$ cat src/rtl/uart_pkg.sv
// Shared UART definitions: FSM states, oversampling constants and a parity helper.
// The receiver uses these, and a future transmitter is meant to use them as well.
package uart_pkg;

    typedef enum logic [2:0] {
        IDLE,
        START,
        DATA,
        PARITY,
        STOP
    } uart_state_e;

    localparam int OVERSAMPLE = 16;
    localparam int MID_SAMPLE = OVERSAMPLE / 2 - 1;
    localparam int LAST_TICK  = OVERSAMPLE - 1;
    localparam int DATA_BITS  = 8;

    // Returns 1 when the received parity bit does not match the data under the selected sense.
    function automatic logic parity_mismatch(input logic [DATA_BITS-1:0] data,
                                             input logic p,
                                             input logic odd);
        return (^{data, p}) != odd;
    endfunction

endpackage

$ cat src/rtl/uart_baud_tick.sv
// Oversample tick generator: a one-cycle pulse every CLK_DIV clocks, with a synchronous clear
// so the phase can be realigned to a detected start edge.
module uart_baud_tick #(
    parameter int CLK_DIV = 1
) (
    input  logic clk,
    input  logic reset,
    input  logic clear,
    output logic tick
);

    localparam int CW = (CLK_DIV > 1) ? $clog2(CLK_DIV) : 1;

    logic [CW-1:0] cnt_q;
    logic [CW-1:0] cnt_d;

    always_comb begin
        tick = (cnt_q == CW'(CLK_DIV - 1));
        if (clear || tick) begin
            cnt_d = '0;
        end else begin
            cnt_d = cnt_q + CW'(1);
        end
    end

    always_ff @(posedge clk) begin
        if (reset) begin
            cnt_q <= '0;
        end else begin
            cnt_q <= cnt_d;
        end
    end

endmodule

$ cat src/rtl/uart_rx.sv
// 16x oversampling UART receiver: 1 start, 8 data bits LSB first, optional parity, 1 stop.
// Each frame result is presented with a one-cycle data_valid strobe plus parity/framing flags.
module uart_rx
    import uart_pkg::*;
#(
    parameter int CLK_DIV    = 1,
    parameter int PARITY_EN  = 1,
    parameter int PARITY_ODD = 0
) (
    input  logic       clk,
    input  logic       reset,
    input  logic       rx,
    output logic [7:0] data_out,
    output logic       data_valid,
    output logic       parity_error,
    output logic       framing_error,
    output logic       busy
);

    uart_state_e state_q, state_d;
    logic        sync_q, sync_d;
    logic        rx_s_q, rx_s_d;
    logic [3:0]  tick_cnt_q, tick_cnt_d;
    logic [2:0]  bit_cnt_q, bit_cnt_d;
    logic [7:0]  shift_q, shift_d;
    logic        par_err_q, par_err_d;
    logic        armed_q, armed_d;
    logic [7:0]  data_out_q, data_out_d;
    logic        data_valid_q, data_valid_d;
    logic        parity_error_q, parity_error_d;
    logic        framing_error_q, framing_error_d;
    logic        tick;
    logic        baud_clear;

    uart_baud_tick #(
        .CLK_DIV(CLK_DIV)
    ) u_baud_tick (
        .clk  (clk),
        .reset(reset),
        .clear(baud_clear),
        .tick (tick)
    );

    always_ff @(posedge clk) begin
        if (reset) begin
            state_q         <= IDLE;
            sync_q          <= 1'b1;
            rx_s_q          <= 1'b1;
            tick_cnt_q      <= '0;
            bit_cnt_q       <= '0;
            shift_q         <= '0;
            par_err_q       <= 1'b0;
            armed_q         <= 1'b0;
            data_out_q      <= '0;
            data_valid_q    <= 1'b0;
            parity_error_q  <= 1'b0;
            framing_error_q <= 1'b0;
        end else begin
            state_q         <= state_d;
            sync_q          <= sync_d;
            rx_s_q          <= rx_s_d;
            tick_cnt_q      <= tick_cnt_d;
            bit_cnt_q       <= bit_cnt_d;
            shift_q         <= shift_d;
            par_err_q       <= par_err_d;
            armed_q         <= armed_d;
            data_out_q      <= data_out_d;
            data_valid_q    <= data_valid_d;
            parity_error_q  <= parity_error_d;
            framing_error_q <= framing_error_d;
        end
    end

    always_comb begin
        state_d         = state_q;
        sync_d          = rx;
        rx_s_d          = sync_q;
        tick_cnt_d      = tick_cnt_q;
        bit_cnt_d       = bit_cnt_q;
        shift_d         = shift_q;
        par_err_d       = par_err_q;
        armed_d         = armed_q | rx_s_q;
        data_out_d      = data_out_q;
        data_valid_d    = 1'b0;
        parity_error_d  = parity_error_q;
        framing_error_d = framing_error_q;

        case (state_q)
            IDLE: begin
                tick_cnt_d = '0;
                if (armed_q && !rx_s_q) begin
                    state_d = START;
                end
            end
            START: begin
                if (tick) begin
                    if (tick_cnt_q == 4'(MID_SAMPLE)) begin
                        tick_cnt_d = '0;
                        if (rx_s_q) begin
                            state_d = IDLE;
                        end else begin
                            state_d   = DATA;
                            bit_cnt_d = '0;
                            par_err_d = 1'b0;
                        end
                    end else begin
                        tick_cnt_d = tick_cnt_q + 4'd1;
                    end
                end
            end
            DATA: begin
                if (tick) begin
                    if (tick_cnt_q == 4'(LAST_TICK)) begin
                        shift_d[bit_cnt_q] = rx_s_q;
                        tick_cnt_d         = '0;
                        if (bit_cnt_q == 3'(DATA_BITS - 1)) begin
                            state_d = (PARITY_EN != 0) ? PARITY : STOP;
                        end else begin
                            bit_cnt_d = bit_cnt_q + 3'd1;
                        end
                    end else begin
                        tick_cnt_d = tick_cnt_q + 4'd1;
                    end
                end
            end
            PARITY: begin
                if (tick) begin
                    if (tick_cnt_q == 4'(LAST_TICK)) begin
                        par_err_d  = parity_mismatch(shift_q, rx_s_q, PARITY_ODD != 0);
                        tick_cnt_d = '0;
                        state_d    = STOP;
                    end else begin
                        tick_cnt_d = tick_cnt_q + 4'd1;
                    end
                end
            end
            STOP: begin
                if (tick) begin
                    if (tick_cnt_q == 4'(LAST_TICK)) begin
                        // A low stop bit leaves the receiver disarmed so a held-low break yields one frame.
                        data_out_d      = shift_q;
                        parity_error_d  = par_err_q;
                        framing_error_d = ~rx_s_q;
                        data_valid_d    = 1'b1;
                        armed_d         = rx_s_q;
                        tick_cnt_d      = '0;
                        state_d         = IDLE;
                    end else begin
                        tick_cnt_d = tick_cnt_q + 4'd1;
                    end
                end
            end
            default: begin
                state_d = IDLE;
            end
        endcase
    end

    always_comb begin
        busy          = (state_q != IDLE);
        baud_clear    = (state_q == IDLE);
        data_out      = data_out_q;
        data_valid    = data_valid_q;
        parity_error  = parity_error_q;
        framing_error = framing_error_q;
    end

endmodule

$ cat config.mk
export PLATFORM = asap7
export DESIGN_NAME = uart_rx
export DESIGN_NICKNAME = d
export VERILOG_FILES = /design/src/rtl/uart_pkg.sv /design/src/rtl/uart_baud_tick.sv /design/src/rtl/uart_rx.sv
export SDC_FILE = /design/constraint.sdc
export NUM_CORES = 1
export LEC_CHECK = 0
export BUFFER_PORTS_ARGS = -buffer_cell BUFx2_ASAP7_75t_R
export CAP_MARGIN = 25
export CORE_ASPECT_RATIO = 1.4
export CORE_MARGIN = 0.5
export CORE_UTILIZATION = 55
export CORNER = TC
export DETAILED_ROUTE_END_ITERATION = 8
export PLACE_DENSITY_LB_ADDON = 0.15
export SETUP_SLACK_MARGIN = 20.0
export SYNTH_ARGS = -nofsm -noshare
export SYNTH_HDL_FRONTEND = slang
export SYNTH_SLANG_ARGS = --single-unit
$ cat constraint.sdc
# times in ps, capacitances in fF
create_clock -name clk -period 360 [get_ports clk]
set_clock_uncertainty 10 [all_clocks]
set_input_delay 54 -clock clk [delete_from_list [all_inputs] [get_ports clk]]
set_output_delay 54 -clock clk [all_outputs]
set_load 1 [all_outputs]
# --- Word level (Yosys, flattened, before mapping) ---
# Index checks and enable logic that the tools add are counted.
totals:
  inputBits: 3
  output_inout_bits: 12
  ff_bits: 34
  elab_cells: 98
classes:
  bitwise_logic: 4
  muxes: 37
  order_cmp: 2
  addsub: 3
  n_reduce_logical: 19
  n_eq_ne: 20
op_table:
  columns: ["operator", "n"]
  rows:
  - ["two-way mux 3 bit", 16]
  - ["inequality test 2 bit, second input constant", 13]
  - ["two-way mux 4 bit", 4]
  - ["case mux 3 bit (5 select lines)", 1]
  - ["case mux 4 bit (3 select lines)", 1]
  - ["two-way mux 1 bit", 10]
  - ["AND reduction 10 bit", 1]
  - ["AND reduction 3 bit", 3]
  - ["XOR reduction 9 bit", 1]
  - ["bitwise mux 8 bit", 1]
  - ["AND reduction 7 bit", 1]
  - ["equality test 3 x 2 -> 1 bit, second input constant", 2]
  - ["equality test 3 bit, second input constant", 2]
  - ["case mux 3 bit (2 select lines)", 1]
  - ["AND reduction 6 bit", 1]
  - ["nonzero test 3 bit", 2]
  - ["OR reduction 3 bit", 2]
  - ["adder 4 x 1 -> 4 bit, second input constant", 1]
  - ["equality test 4 x 3 -> 1 bit, second input constant", 1]
  - ["equality test 4 bit, second input constant", 1]
  - ["< comparator 3 x 4 -> 1 bit, second input constant", 1]
  - ["nonzero test 2 bit", 2]
  - ["adder 3 x 1 -> 3 bit, second input constant", 1]
  - ["demux 1 bit (select 3 bit)", 1]
  - ["other kinds (12)", 15]

# --- Logic depth before layout (Yosys ltp) ---
# Gate-level depths: netlist (run 1).
logic_depth:
  ltp_word: 5
  mapped_depth: 7
  depth_no_buf: 5

# --- Modules after synthesis ---
# Synthesis (run 1) repeated with hierarchy kept, for this count alone.
unflattened:
  hier_cells: 209
  hier_area_um2: 26.696
modules_own_cells:
  columns: ["mod", "instances", "seq_area_each_um2", "cells_each", "area_per_inst_um2"]
  rows:
  - ["uart_rx", 1, 9.623, 207, 26.361]
  - ["uart_baud_tick", 1, 0.292, 2, 0.335]

# --- Worst setup path after synthesis (run 1) ---
# Ideal clock, no wire load.
synth_path:
  kind: "register to register"
  from: "register tick_cnt_q[0]"
  to: "register shift_q[5]"
  synth_period_minus_slack_ps: 303.3
  setup_ps: 20.2
  path_buffers: 0
  path_stages_with_launch: 6
  t_arrival_ps: 273.1
  slack_ps: 56.7
  required_ps: 329.8
  path_cell_list: "DFFHQNx1 OR4x1 OR5x2 OR4x1 NAND2x1 OA211x2"
synth_via:
  elab_chain_cells: 2
synth_rtl:
  columns: ["element", "line_no", "text"]
  rows:
  - ["from (decl)", "uart_rx.sv:23", "logic [3:0] tick_cnt_q, tick_cnt_d;"]
  - ["from (signal assigned)", "uart_rx.sv:62", "tick_cnt_q <= tick_cnt_d;"]
  - ["equality test 4 bit", "uart_rx.sv:113", "if (tick_cnt_q == 4'(LAST_TICK)) begin"]
  - ["AND reduction 3 bit (no line)", null, null]
  - ["to (signal assigned)", "uart_rx.sv:64", "shift_q <= shift_d;"]
  - ["to (decl)", "uart_rx.sv:25", "logic [7:0] shift_q, shift_d;"]
# Every way passes these cells.
# A chain may end at the register's enable or synchronous reset.

# --- Worst setup path in the final report (run 1) ---
layout_path:
  from: "register tick_cnt_q[3]"
  to: "register shift_q[5]"
# Same word-level chain as after synthesis.

==> flow_summary.toml, run 1 <==
[power]
p_leak_nw = 27.7
cellPowerDensity_mw_per_mm2 = 9480
ir_drop_uv = 4690

[clocking]
clock_sinks = 34
cts_resized = 0
cts_buffer_depth = 2
cts_setup_buffers = 0
cts.clk_slew.worst_paths_ps = 33
clock_latency_ps = 53
cts_tree = "built"
cts_buffers = 5
root_buffer = "BUFx2"
htreeDepth = 2
cts_hold_repair.buffers = 0

[setup_path]
cp-end-kind = "flip-flop"
path_class = "reg -> reg"
crit_path_cell_trace = "OR4x1 > OR5x2 > OR4x1 > NAND2x1 > OA211x2"
cp_slowest_cell = "DFFHQNx1"
cp_num_buf_inv = 0
crit_required_ps = 391
cp_max_fo = 6
slowest_delay_ps = 75
r2r_cells = 5
crit_family = "simple AND/OR/NAND/NOR gates"
cp_num_cells = 5
critPathArrivalTime_ps = 345
cp-start-kind = "flip-flop"
crit_top_cell = "OR4x1"

[grt]
grt_use_total = 0.0960
grt_pass1_vias = 1815
grt_first_pass_wirelength_um = 790
overflow = 0
grt_max_degree = 21

[sta]
setup_viol = 0
post-route-min-period_ps = 315
final_max_slew_viol_count = 0
min_period_over_period = 0.874
worstMarginPinSlew_ps = 127
setup_tns_ps = 0
relSlewSlack = 0.604
final_hold_viol_count = 0
hold_slack_ps = 9.29
rsz0062_at_grt = "no"
fmax_mhz = 3180

[drt]
routedWlPerCell_um = 1.59
via_per_inst = 6.47
drtPass1Iterations = 4
drtIter0Drc = 36
routed_wl_um = 457
vias = 1863
drcViolationCount = 0
ant_nets = 0
m3_length_um = 261
wl_m2_um = 164
m4_length_um = 20
highest_layer = "M5"

[floorplanning]
core_sq_um = 47.2
dieArea_sq_um = 64.2
start_util = 0.570
io_pins = 15
fp-row-count = 30
die_w_um = 6.92
fp.dieH_um = 9.28

[synthesis]
async_flop_share = 0
synth_seq_cells = 34
synthesis.area_sq_um = 26.9
synthDistinctLibCells = 31
avgSynthCellArea_sq_um = 0.125
ys_seq_area_frac = 0.368
synth_ff_type = "DFFHQNx1"
synth_nets = 219
netlist_instances = 216
yosysWarningCount = 1

[cells_and_area]
drive_above_1_share = 0.307
area_growth_pct = 11.5
fillers = 247
final_cell_mix = "INVx1, DFFHQNx1, AO21x1, BUFx2, OA211x2"
nets = 230
n_antenna_cell = 0

[job]
maxCapViolCount = 0

[worst_hold_path]
min_delay_path_depth = 2
hold_path.class = "in -> reg"

[placement]
place_congestion = 0.519
dpl.hpwl_um = 355
portBuffers = 14

[outcome]
status = "finished, final reports clean"
==> cell families after synthesis <==
logic type               count (synthesis)  share of synthesized area
AO/OA/AOI/OAI                           58                      0.244
XOR/XNOR                                 9                     0.0536
adder cells (fa/ha/maj)                  1                    0.00487
buffers and inverters                   46                     0.0909
flip-flops                              34                      0.368
other                                    1                    0.00162
AND/OR/NAND/NOR                         67                      0.237
==> sequential cells by signal, summed over array words and instances (netlist names) <==
signal             flops
rx_s_d                 1
parity_error           1
bit_cnt_q              3
data_out               8
rx_s_q                 1
armed_q                1
shift_q                8
state_q                3
data_valid             1
framing_error          1
u_baud_tick.cnt_q      1
par_err_q              1
tick_cnt_q             4
==> per-stage QoR <==
step | total power (W) | instances | util | instance area [sq um] | worst slack (ps)
final | 0.000285 | 288 | 0.636 | 30.0 | 45.3
after floorplan | 0.000184 | 216 | - | 26.9 | 56.7
after global placement | 0.000190 | 280 | 0.612 | 28.9 | 49.8
after global routing | 0.000292 | 288 | 0.636 | 30.0 | 38.7
after detailed placement | 0.000192 | 280 | 0.612 | 28.9 | 47.2
after CTS | 0.000285 | 288 | 0.636 | 30.0 | 46.0
==> cell type report <==
| cell class | instances | area (sq um) | share of cell area |
|---|---|---|---|
| tap | 60 | 1.75 | 0.0582 |
| inverter | 34 | 1.49 | 0.0495 |
| sequential | 34 | 9.91 | 0.330 |
| timing repair buffer | 16 | 1.20 | 0.0398 |
| tie | 1 | 0.0437 | 0.00146 |
| multi-input combinational | 135 | 14.5 | 0.484 |
| clock buffer | 8 | 1.12 | 0.0374 |
==> final timing paths <==
path | start | to | slack, ps
setup / recovery | tick_cnt_q[3] | shift_q[5] | 45
hold / removal | rx | rx_s_d | 9
setup reg to reg | tick_cnt_q[3] | shift_q[5] | 45
hold reg to reg | rx_s_d | rx_s_q | 36
==> synth_stat cells (3+ instances only) <==
| library cell | n | area share |
|---|---|---|
| DFFHQNx1 | 34 | 0.37 |
| INVx1 | 34 | 0.055 |
| AO21x1 | 21 | 0.068 |
| OA211x2 | 15 | 0.065 |
| NAND2x1 | 11 | 0.036 |
| OR3x1 | 11 | 0.036 |
| BUFx2 | 10 | 0.027 |
| AND4x1 | 9 | 0.034 |
| NOR2x1 | 8 | 0.026 |
| AND2x2 | 7 | 0.023 |
| AND3x1 | 7 | 0.023 |
| OA21x2 | 6 | 0.023 |
| XNOR2x2 | 6 | 0.036 |
| AOI211x1 | 5 | 0.032 |
| AOI21x1 | 5 | 0.022 |
| OR4x1 | 4 | 0.015 |
| NOR3x1 | 3 | 0.018 |
| OR2x2 | 3 | 0.0097 |
| XOR2x2 | 3 | 0.018 |
==> power by group <==
part	internal [W]	leakage, nW	total (W)	switching, W
logic	0.0000273	18.8	0.0000636	0.0000363
registers	0.000117	7.48	0.000124	0.00000676
clock network	0.0000582	1.50	0.0000975	0.0000393
total	0.000203	27.7	0.000285	0.0000823
==> per-layer routing <==
layer,vias up,track usage
M7,-,0
M6,0,0
M5,0,0.0310
M4,15,0.0258
M3,69,0.222
M2,1016,0.182
M1,763,-
Note: power is estimated with default switching activity, not from simulation.
==> run 2: changes to the inputs <==
--- a/config.mk
+++ b/config.mk
@@ -7,9 +7,11 @@
 export LEC_CHECK = 0
 export BUFFER_PORTS_ARGS = -buffer_cell BUFx2_ASAP7_75t_R
 export CAP_MARGIN = 25
+export CELL_PAD_IN_SITES_DETAIL_PLACEMENT = 0
+export CELL_PAD_IN_SITES_GLOBAL_PLACEMENT = 1
 export CORE_ASPECT_RATIO = 1.4
 export CORE_MARGIN = 0.5
-export CORE_UTILIZATION = 55
+export CORE_UTILIZATION = 47
 export CORNER = TC
 export DETAILED_ROUTE_END_ITERATION = 8
 export PLACE_DENSITY_LB_ADDON = 0.15
==> run 2 against run 1 <==
Effect of this change: critical endpoint unchanged; combinational power up 2%; via count up 2.0%; highest routed layer unchanged; count of clock-buffer cells in the layout unchanged; clock power down 27%.
==> flow_summary.toml, run 2 (same netlist as run 1, synthesis figures left out) <==
[setup_path]
rr_startpoint = "tick_cnt_q[0]"
startpoint = "tick_cnt_q[0]"
cp_max_fo = 6
cp-start-kind = "flip-flop"
critPathArrivalTime_ps = 347
cp-end-kind = "flip-flop"
path_class = "reg -> reg"
crit_required_ps = 390

[cells_and_area]
area_growth_pct = 11.5
fillers = 318
nets = 232
drive_above_1_share = 0.313
final_cell_mix = "INVx1, DFFHQNx1, AO21x1, BUFx2, OA211x2"
n_antenna_cell = 0

[power]
p_leak_nw = 27.4
cellPowerDensity_mw_per_mm2 = 8660
ir_drop_uv = 1540

[sta]
setup_viol = 0
rsz0062_at_grt = "no"
relSlewSlack = 0.604
final_hold_viol_count = 0
min_period_over_period = 0.881
worst_slack_ps = 43.0
fmax_mhz = 3150
setup_tns_ps = 0
worstMarginPinSlew_ps = 127
post-route-min-period_ps = 317
final_max_slew_viol_count = 0

[floorplanning]
die_w_um = 7.40
start_util = 0.479
io_pins = 15
fp-row-count = 33
fp.dieH_um = 9.96
dieArea_sq_um = 73.7
core_sq_um = 56.3

[drt]
ant_nets = 0
routed_wl_um = 488
drtIter0Drc = 36
drtPass1Iterations = 3
via_per_inst = 6.42
routedWlPerCell_um = 1.65
drcViolationCount = 0
vias = 1900

[clocking]
cts_tree = "built"
clock_sinks = 34
cts_buffer_depth = 2
cts.clk_slew.worst_paths_ps = 32
cts_setup_buffers = 0
cts_resized = 0
cts_hold_repair.buffers = 0
cts_buffers = 5
htreeDepth = 2
clock_latency_ps = 52
root_buffer = "BUFx2"

[worst_hold_path]
hold_path.class = "in -> reg"
worstHoldStart = "rx"

[placement]
dpl.hpwl_um = 376
pre_cts_slack_ps = 45.3
portBuffers = 14
place_congestion = 0.480

[job]
maxCapViolCount = 0

[grt]
overflow = 0
grt_max_degree = 21
grt_use_total = 0.0882
grt_pass1_vias = 1833
grt_first_pass_wirelength_um = 795

[outcome]
status = "finished, final reports clean"
## run 2: cell types whose count changed in the layout (fill, tap and decap cells not counted)
cell and change:
BUFx3 +2, BUFx2 +1, BUFx24 -1
## run 2: report_power, final
part / internal, W / switching (W)
sequential: 0.000117 / 0.00000688
combinational: 0.0000282 / 0.0000364
clock: 0.0000335 / 0.0000379
total: 0.000179 / 0.0000812
## run 2: metrics by stage
step	cells	power [W]	area [sq um]	hold WS, ps	util
detailed placement	288	0.000193	29.3	37.3	0.520
global route	296	0.000266	30.0	6.05	0.534
global placement	288	0.000192	29.3	35.9	0.520
CTS	296	0.000260	30.0	8.16	0.534
finish	296	0.000260	30.0	9.91	0.534
floorplan	216	0.000184	26.9	35.7	-
## run 2: layer usage
layer / global-route usage / up-vias / wire, um
M7: 0 / - / 0
M6: 0 / 0 / 0
M5: 0.0265 / 0 / 10
M4: 0.0199 / 12 / 22
M3: 0.211 / 68 / 287
M2: 0.162 / 1053 / 166
M1: - / 767 / -
## run 2: worst paths after layout
kind	cells after the start	slack [ps]	endpoint
hold reg to reg	1	36	rx_s_q
setup reg to reg	5	43	shift_q[5]
setup / recovery	5	43	shift_q[5]
hold / removal	2	10	rx_s_d
## run 2: cell type report
type / instances / area, sq um / area share
inverters: 34 / 1.49 / 0.0495
clock buffers: 8 / 0.758 / 0.0252
repair buffers: 18 / 1.37 / 0.0456
well taps: 66 / 1.92 / 0.0641
tie cells: 1 / 0.0437 / 0.00146
flip-flops and latches: 34 / 9.91 / 0.330
multi-input cells: 135 / 14.5 / 0.484
## run 2: critical path, cell delays in order (launching register included)
cell and delay [ps]:
DFFHQNx1 77, OR4x1 57, OR5x2 72, OR4x1 48, NAND2x1 13, OA211x2 28
==> run 3: changes to the inputs <==
--- a/config.mk
+++ b/config.mk
@@ -5,13 +5,14 @@
 export SDC_FILE = /design/constraint.sdc
 export NUM_CORES = 1
 export LEC_CHECK = 0
+export ABC_AREA = 1
 export BUFFER_PORTS_ARGS = -buffer_cell BUFx2_ASAP7_75t_R
 export CAP_MARGIN = 25
 export CELL_PAD_IN_SITES_DETAIL_PLACEMENT = 0
 export CELL_PAD_IN_SITES_GLOBAL_PLACEMENT = 1
 export CORE_ASPECT_RATIO = 1.4
 export CORE_MARGIN = 0.5
-export CORE_UTILIZATION = 47
+export CORE_UTILIZATION = 48
 export CORNER = TC
 export DETAILED_ROUTE_END_ITERATION = 8
 export PLACE_DENSITY_LB_ADDON = 0.15
==> run 3 against run 2 <==
Effect of this change: fmax is 7.1% higher; sequential share of layout area is 2.4 points lower; sequential power is 6% lower; critical path depth is 2 lower; die area is 5.9% higher; cell area is 7.8% higher; setup slack better by 21 ps; combinational power is 51% lower; register-to-register slack better by 46 ps; sequential cell count stayed put; worst hold slack worse by 2.2 ps; largest power group unchanged.
==> flow_summary.toml, run 3 <==
[outcome]
status = "finished, final reports clean"

[drt]
ant_nets = 0
via_per_inst = 5.67
wl_m2_um = 164
drtIter0Drc = 17
vias = 1770
m3_length_um = 241
routedWlPerCell_um = 1.38
routed_wl_um = 429
drtPass1Iterations = 3
drcViolationCount = 0
m4_length_um = 14

[sta]
fmax_mhz = 3380
final_max_slew_viol_count = 0
relSlewSlack = 0.747
min_period_over_period = 0.823
setup_viol = 0
post-route-min-period_ps = 296
worst_slack_ps = 63.9
final_hold_viol_count = 0
setup_tns_ps = 0
rsz0062_at_grt = "no"
worstMarginPinSlew_ps = 80.8

[clocking]
cts_hold_repair.buffers = 0
cts_buffers = 5
cts_setup_buffers = 0
cts_buffer_depth = 2
root_buffer = "BUFx2"
clock_sinks = 34
cts_resized = 0
cts.clk_slew.worst_paths_ps = 34
htreeDepth = 2
clock_latency_ps = 52
cts_tree = "built"

[synthesis]
async_flop_share = 0
synth_common_cells = "DFFHQNx1, INVx1, AOI21x1"
yosys.cell_count.top_type = "DFFHQNx1"
synth_top_area_share = 0.338
synth_fa_ha_area_frac = 0
synthSimpleGateAreaFrac = 0.294
synth_xor_area_frac = 0.0382
avgSynthCellArea_sq_um = 0.128
synth_compound_gate_area_share = 0.243
synth_seq_cells = 34
synth_nets = 232
ys_seq_area_frac = 0.338
yosysWarningCount = 1
synth_ff_type = "DFFHQNx1"
synth_area_leaders = "DFFHQNx1, AOI21x1, NAND3x1, AO21x1, NAND2x1"
synth_comb_area_leader = "simple AND/OR/NAND/NOR gates"
synthesis.area_sq_um = 29.4
netlist_instances = 229
synthDistinctLibCells = 26
synth_top_cell_by_area = "DFFHQNx1"

[cells_and_area]
area_growth_pct = 10.2
n_antenna_cell = 0
layout_commonest_cell = "DFFHQNx1"
final_util = 0.540
final_cell_mix = "DFFHQNx1, INVx1, AOI21x1, AO21x1, BUFx2"
multi_input_area_sq_um = 16.9
seqCellArea_sq_um = 9.91
drive_above_1_share = 0.258
stdcell_area_sq_um = 32.4
nets = 247
fillers = 336

[floorplanning]
die_w_um = 7.61
io_pins = 15
start_util = 0.490
core_sq_um = 60.0
fp-row-count = 34
dieArea_sq_um = 78.0
fp.dieH_um = 10.3

[grt]
grt_use_total = 0.0779
grt_pass1_vias = 1686
grt_first_pass_wirelength_um = 751
overflow = 0
grt_max_degree = 19

[power]
cellPowerDensity_mw_per_mm2 = 6920
p_leak_nw = 29.4
ir_drop_uv = 1600

[setup_path]
cp_max_fo = 8
cp-start-kind = "flip-flop"
crit_required_ps = 296
cp-end-kind = "primary output"
critPathArrivalTime_ps = 232
path_class = "reg -> out"
crit_path_cell_trace = "AND3x1 > INVx1 > BUFx2"
slowest_delay_ps = 89
cp_slowest_cell = "DFFHQNx1"

[placement]
place_area_sq_um = 31.6
place_congestion = 0.486
dpl.hpwl_um = 341
pre_cts_slack_ps = 94.4
portBuffers = 14

[job]
maxCapViolCount = 0

[worst_hold_path]
hold_path.class = "in -> reg"
==> run 3: kinds of logic (layout without fill, tap and decap cells) <==
kind of cell           Yosys count  after routing
other                            1              1
AND/OR/NAND/NOR                 76             76
AO/OA/AOI/OAI                   68             68
XOR/XNOR                         7              7
buffers and inverters           43             58
flip-flops                      34             34
==> run 3: power by group <==
group	total, W	switching (W)	internal (W)
Combinational	0.0000316	0.0000193	0.0000123
Clock	0.0000749	0.0000375	0.0000374
Sequential	0.000117	0.00000381	0.000114
==> run 3: cell type report <==
cell class | count | area share
clock buffers | 7 | 0.0239
repair buffers | 15 | 0.0342
flip-flops and latches | 34 | 0.306
well taps | 68 | 0.0613
multi-input cells | 151 | 0.522
inverters | 36 | 0.0514
tie cells | 1 | 0.00135
==> run 3: metal layers <==
metal	up-vias	global-route usage	part of all wire
M1	766	-	-
M2	957	0.155	0.38
M3	37	0.180	0.56
M4	10	0.0182	0.033
M5	0	0.0216	0.019
M6	0	0	0
M7	-	0	0
==> run 3: worst paths after layout <==
kind / cells after the start / startpoint / end / slack, ps
setup / recovery: 3 / state_q[0] / busy / 64
hold / removal: 2 / reset / state_q[0] / 8
setup reg to reg: 7 / state_q[1] / bit_cnt_q[2] / 89
hold reg to reg: 1 / rx_s_d / rx_s_q / 36
==> run 3: critical path: cells and delay by family, from the launching register on <==
kind                   cells  cell delay [ps]
buffers and inverters      2               39
flip-flops                 1               89
AND/OR/NAND/NOR            1               50
==> run 3: through the flow <==
step / std cells / hold WS (ps) / total power (W)
after floorplan: 229 / 35.7 / 0.000152
after global placement: 305 / 36.1 / 0.000154
after CTS: 312 / 8.18 / 0.000226
after detailed placement: 305 / 37.2 / 0.000154
final: 312 / 7.67 / 0.000224
after global routing: 312 / 5.64 / 0.000231
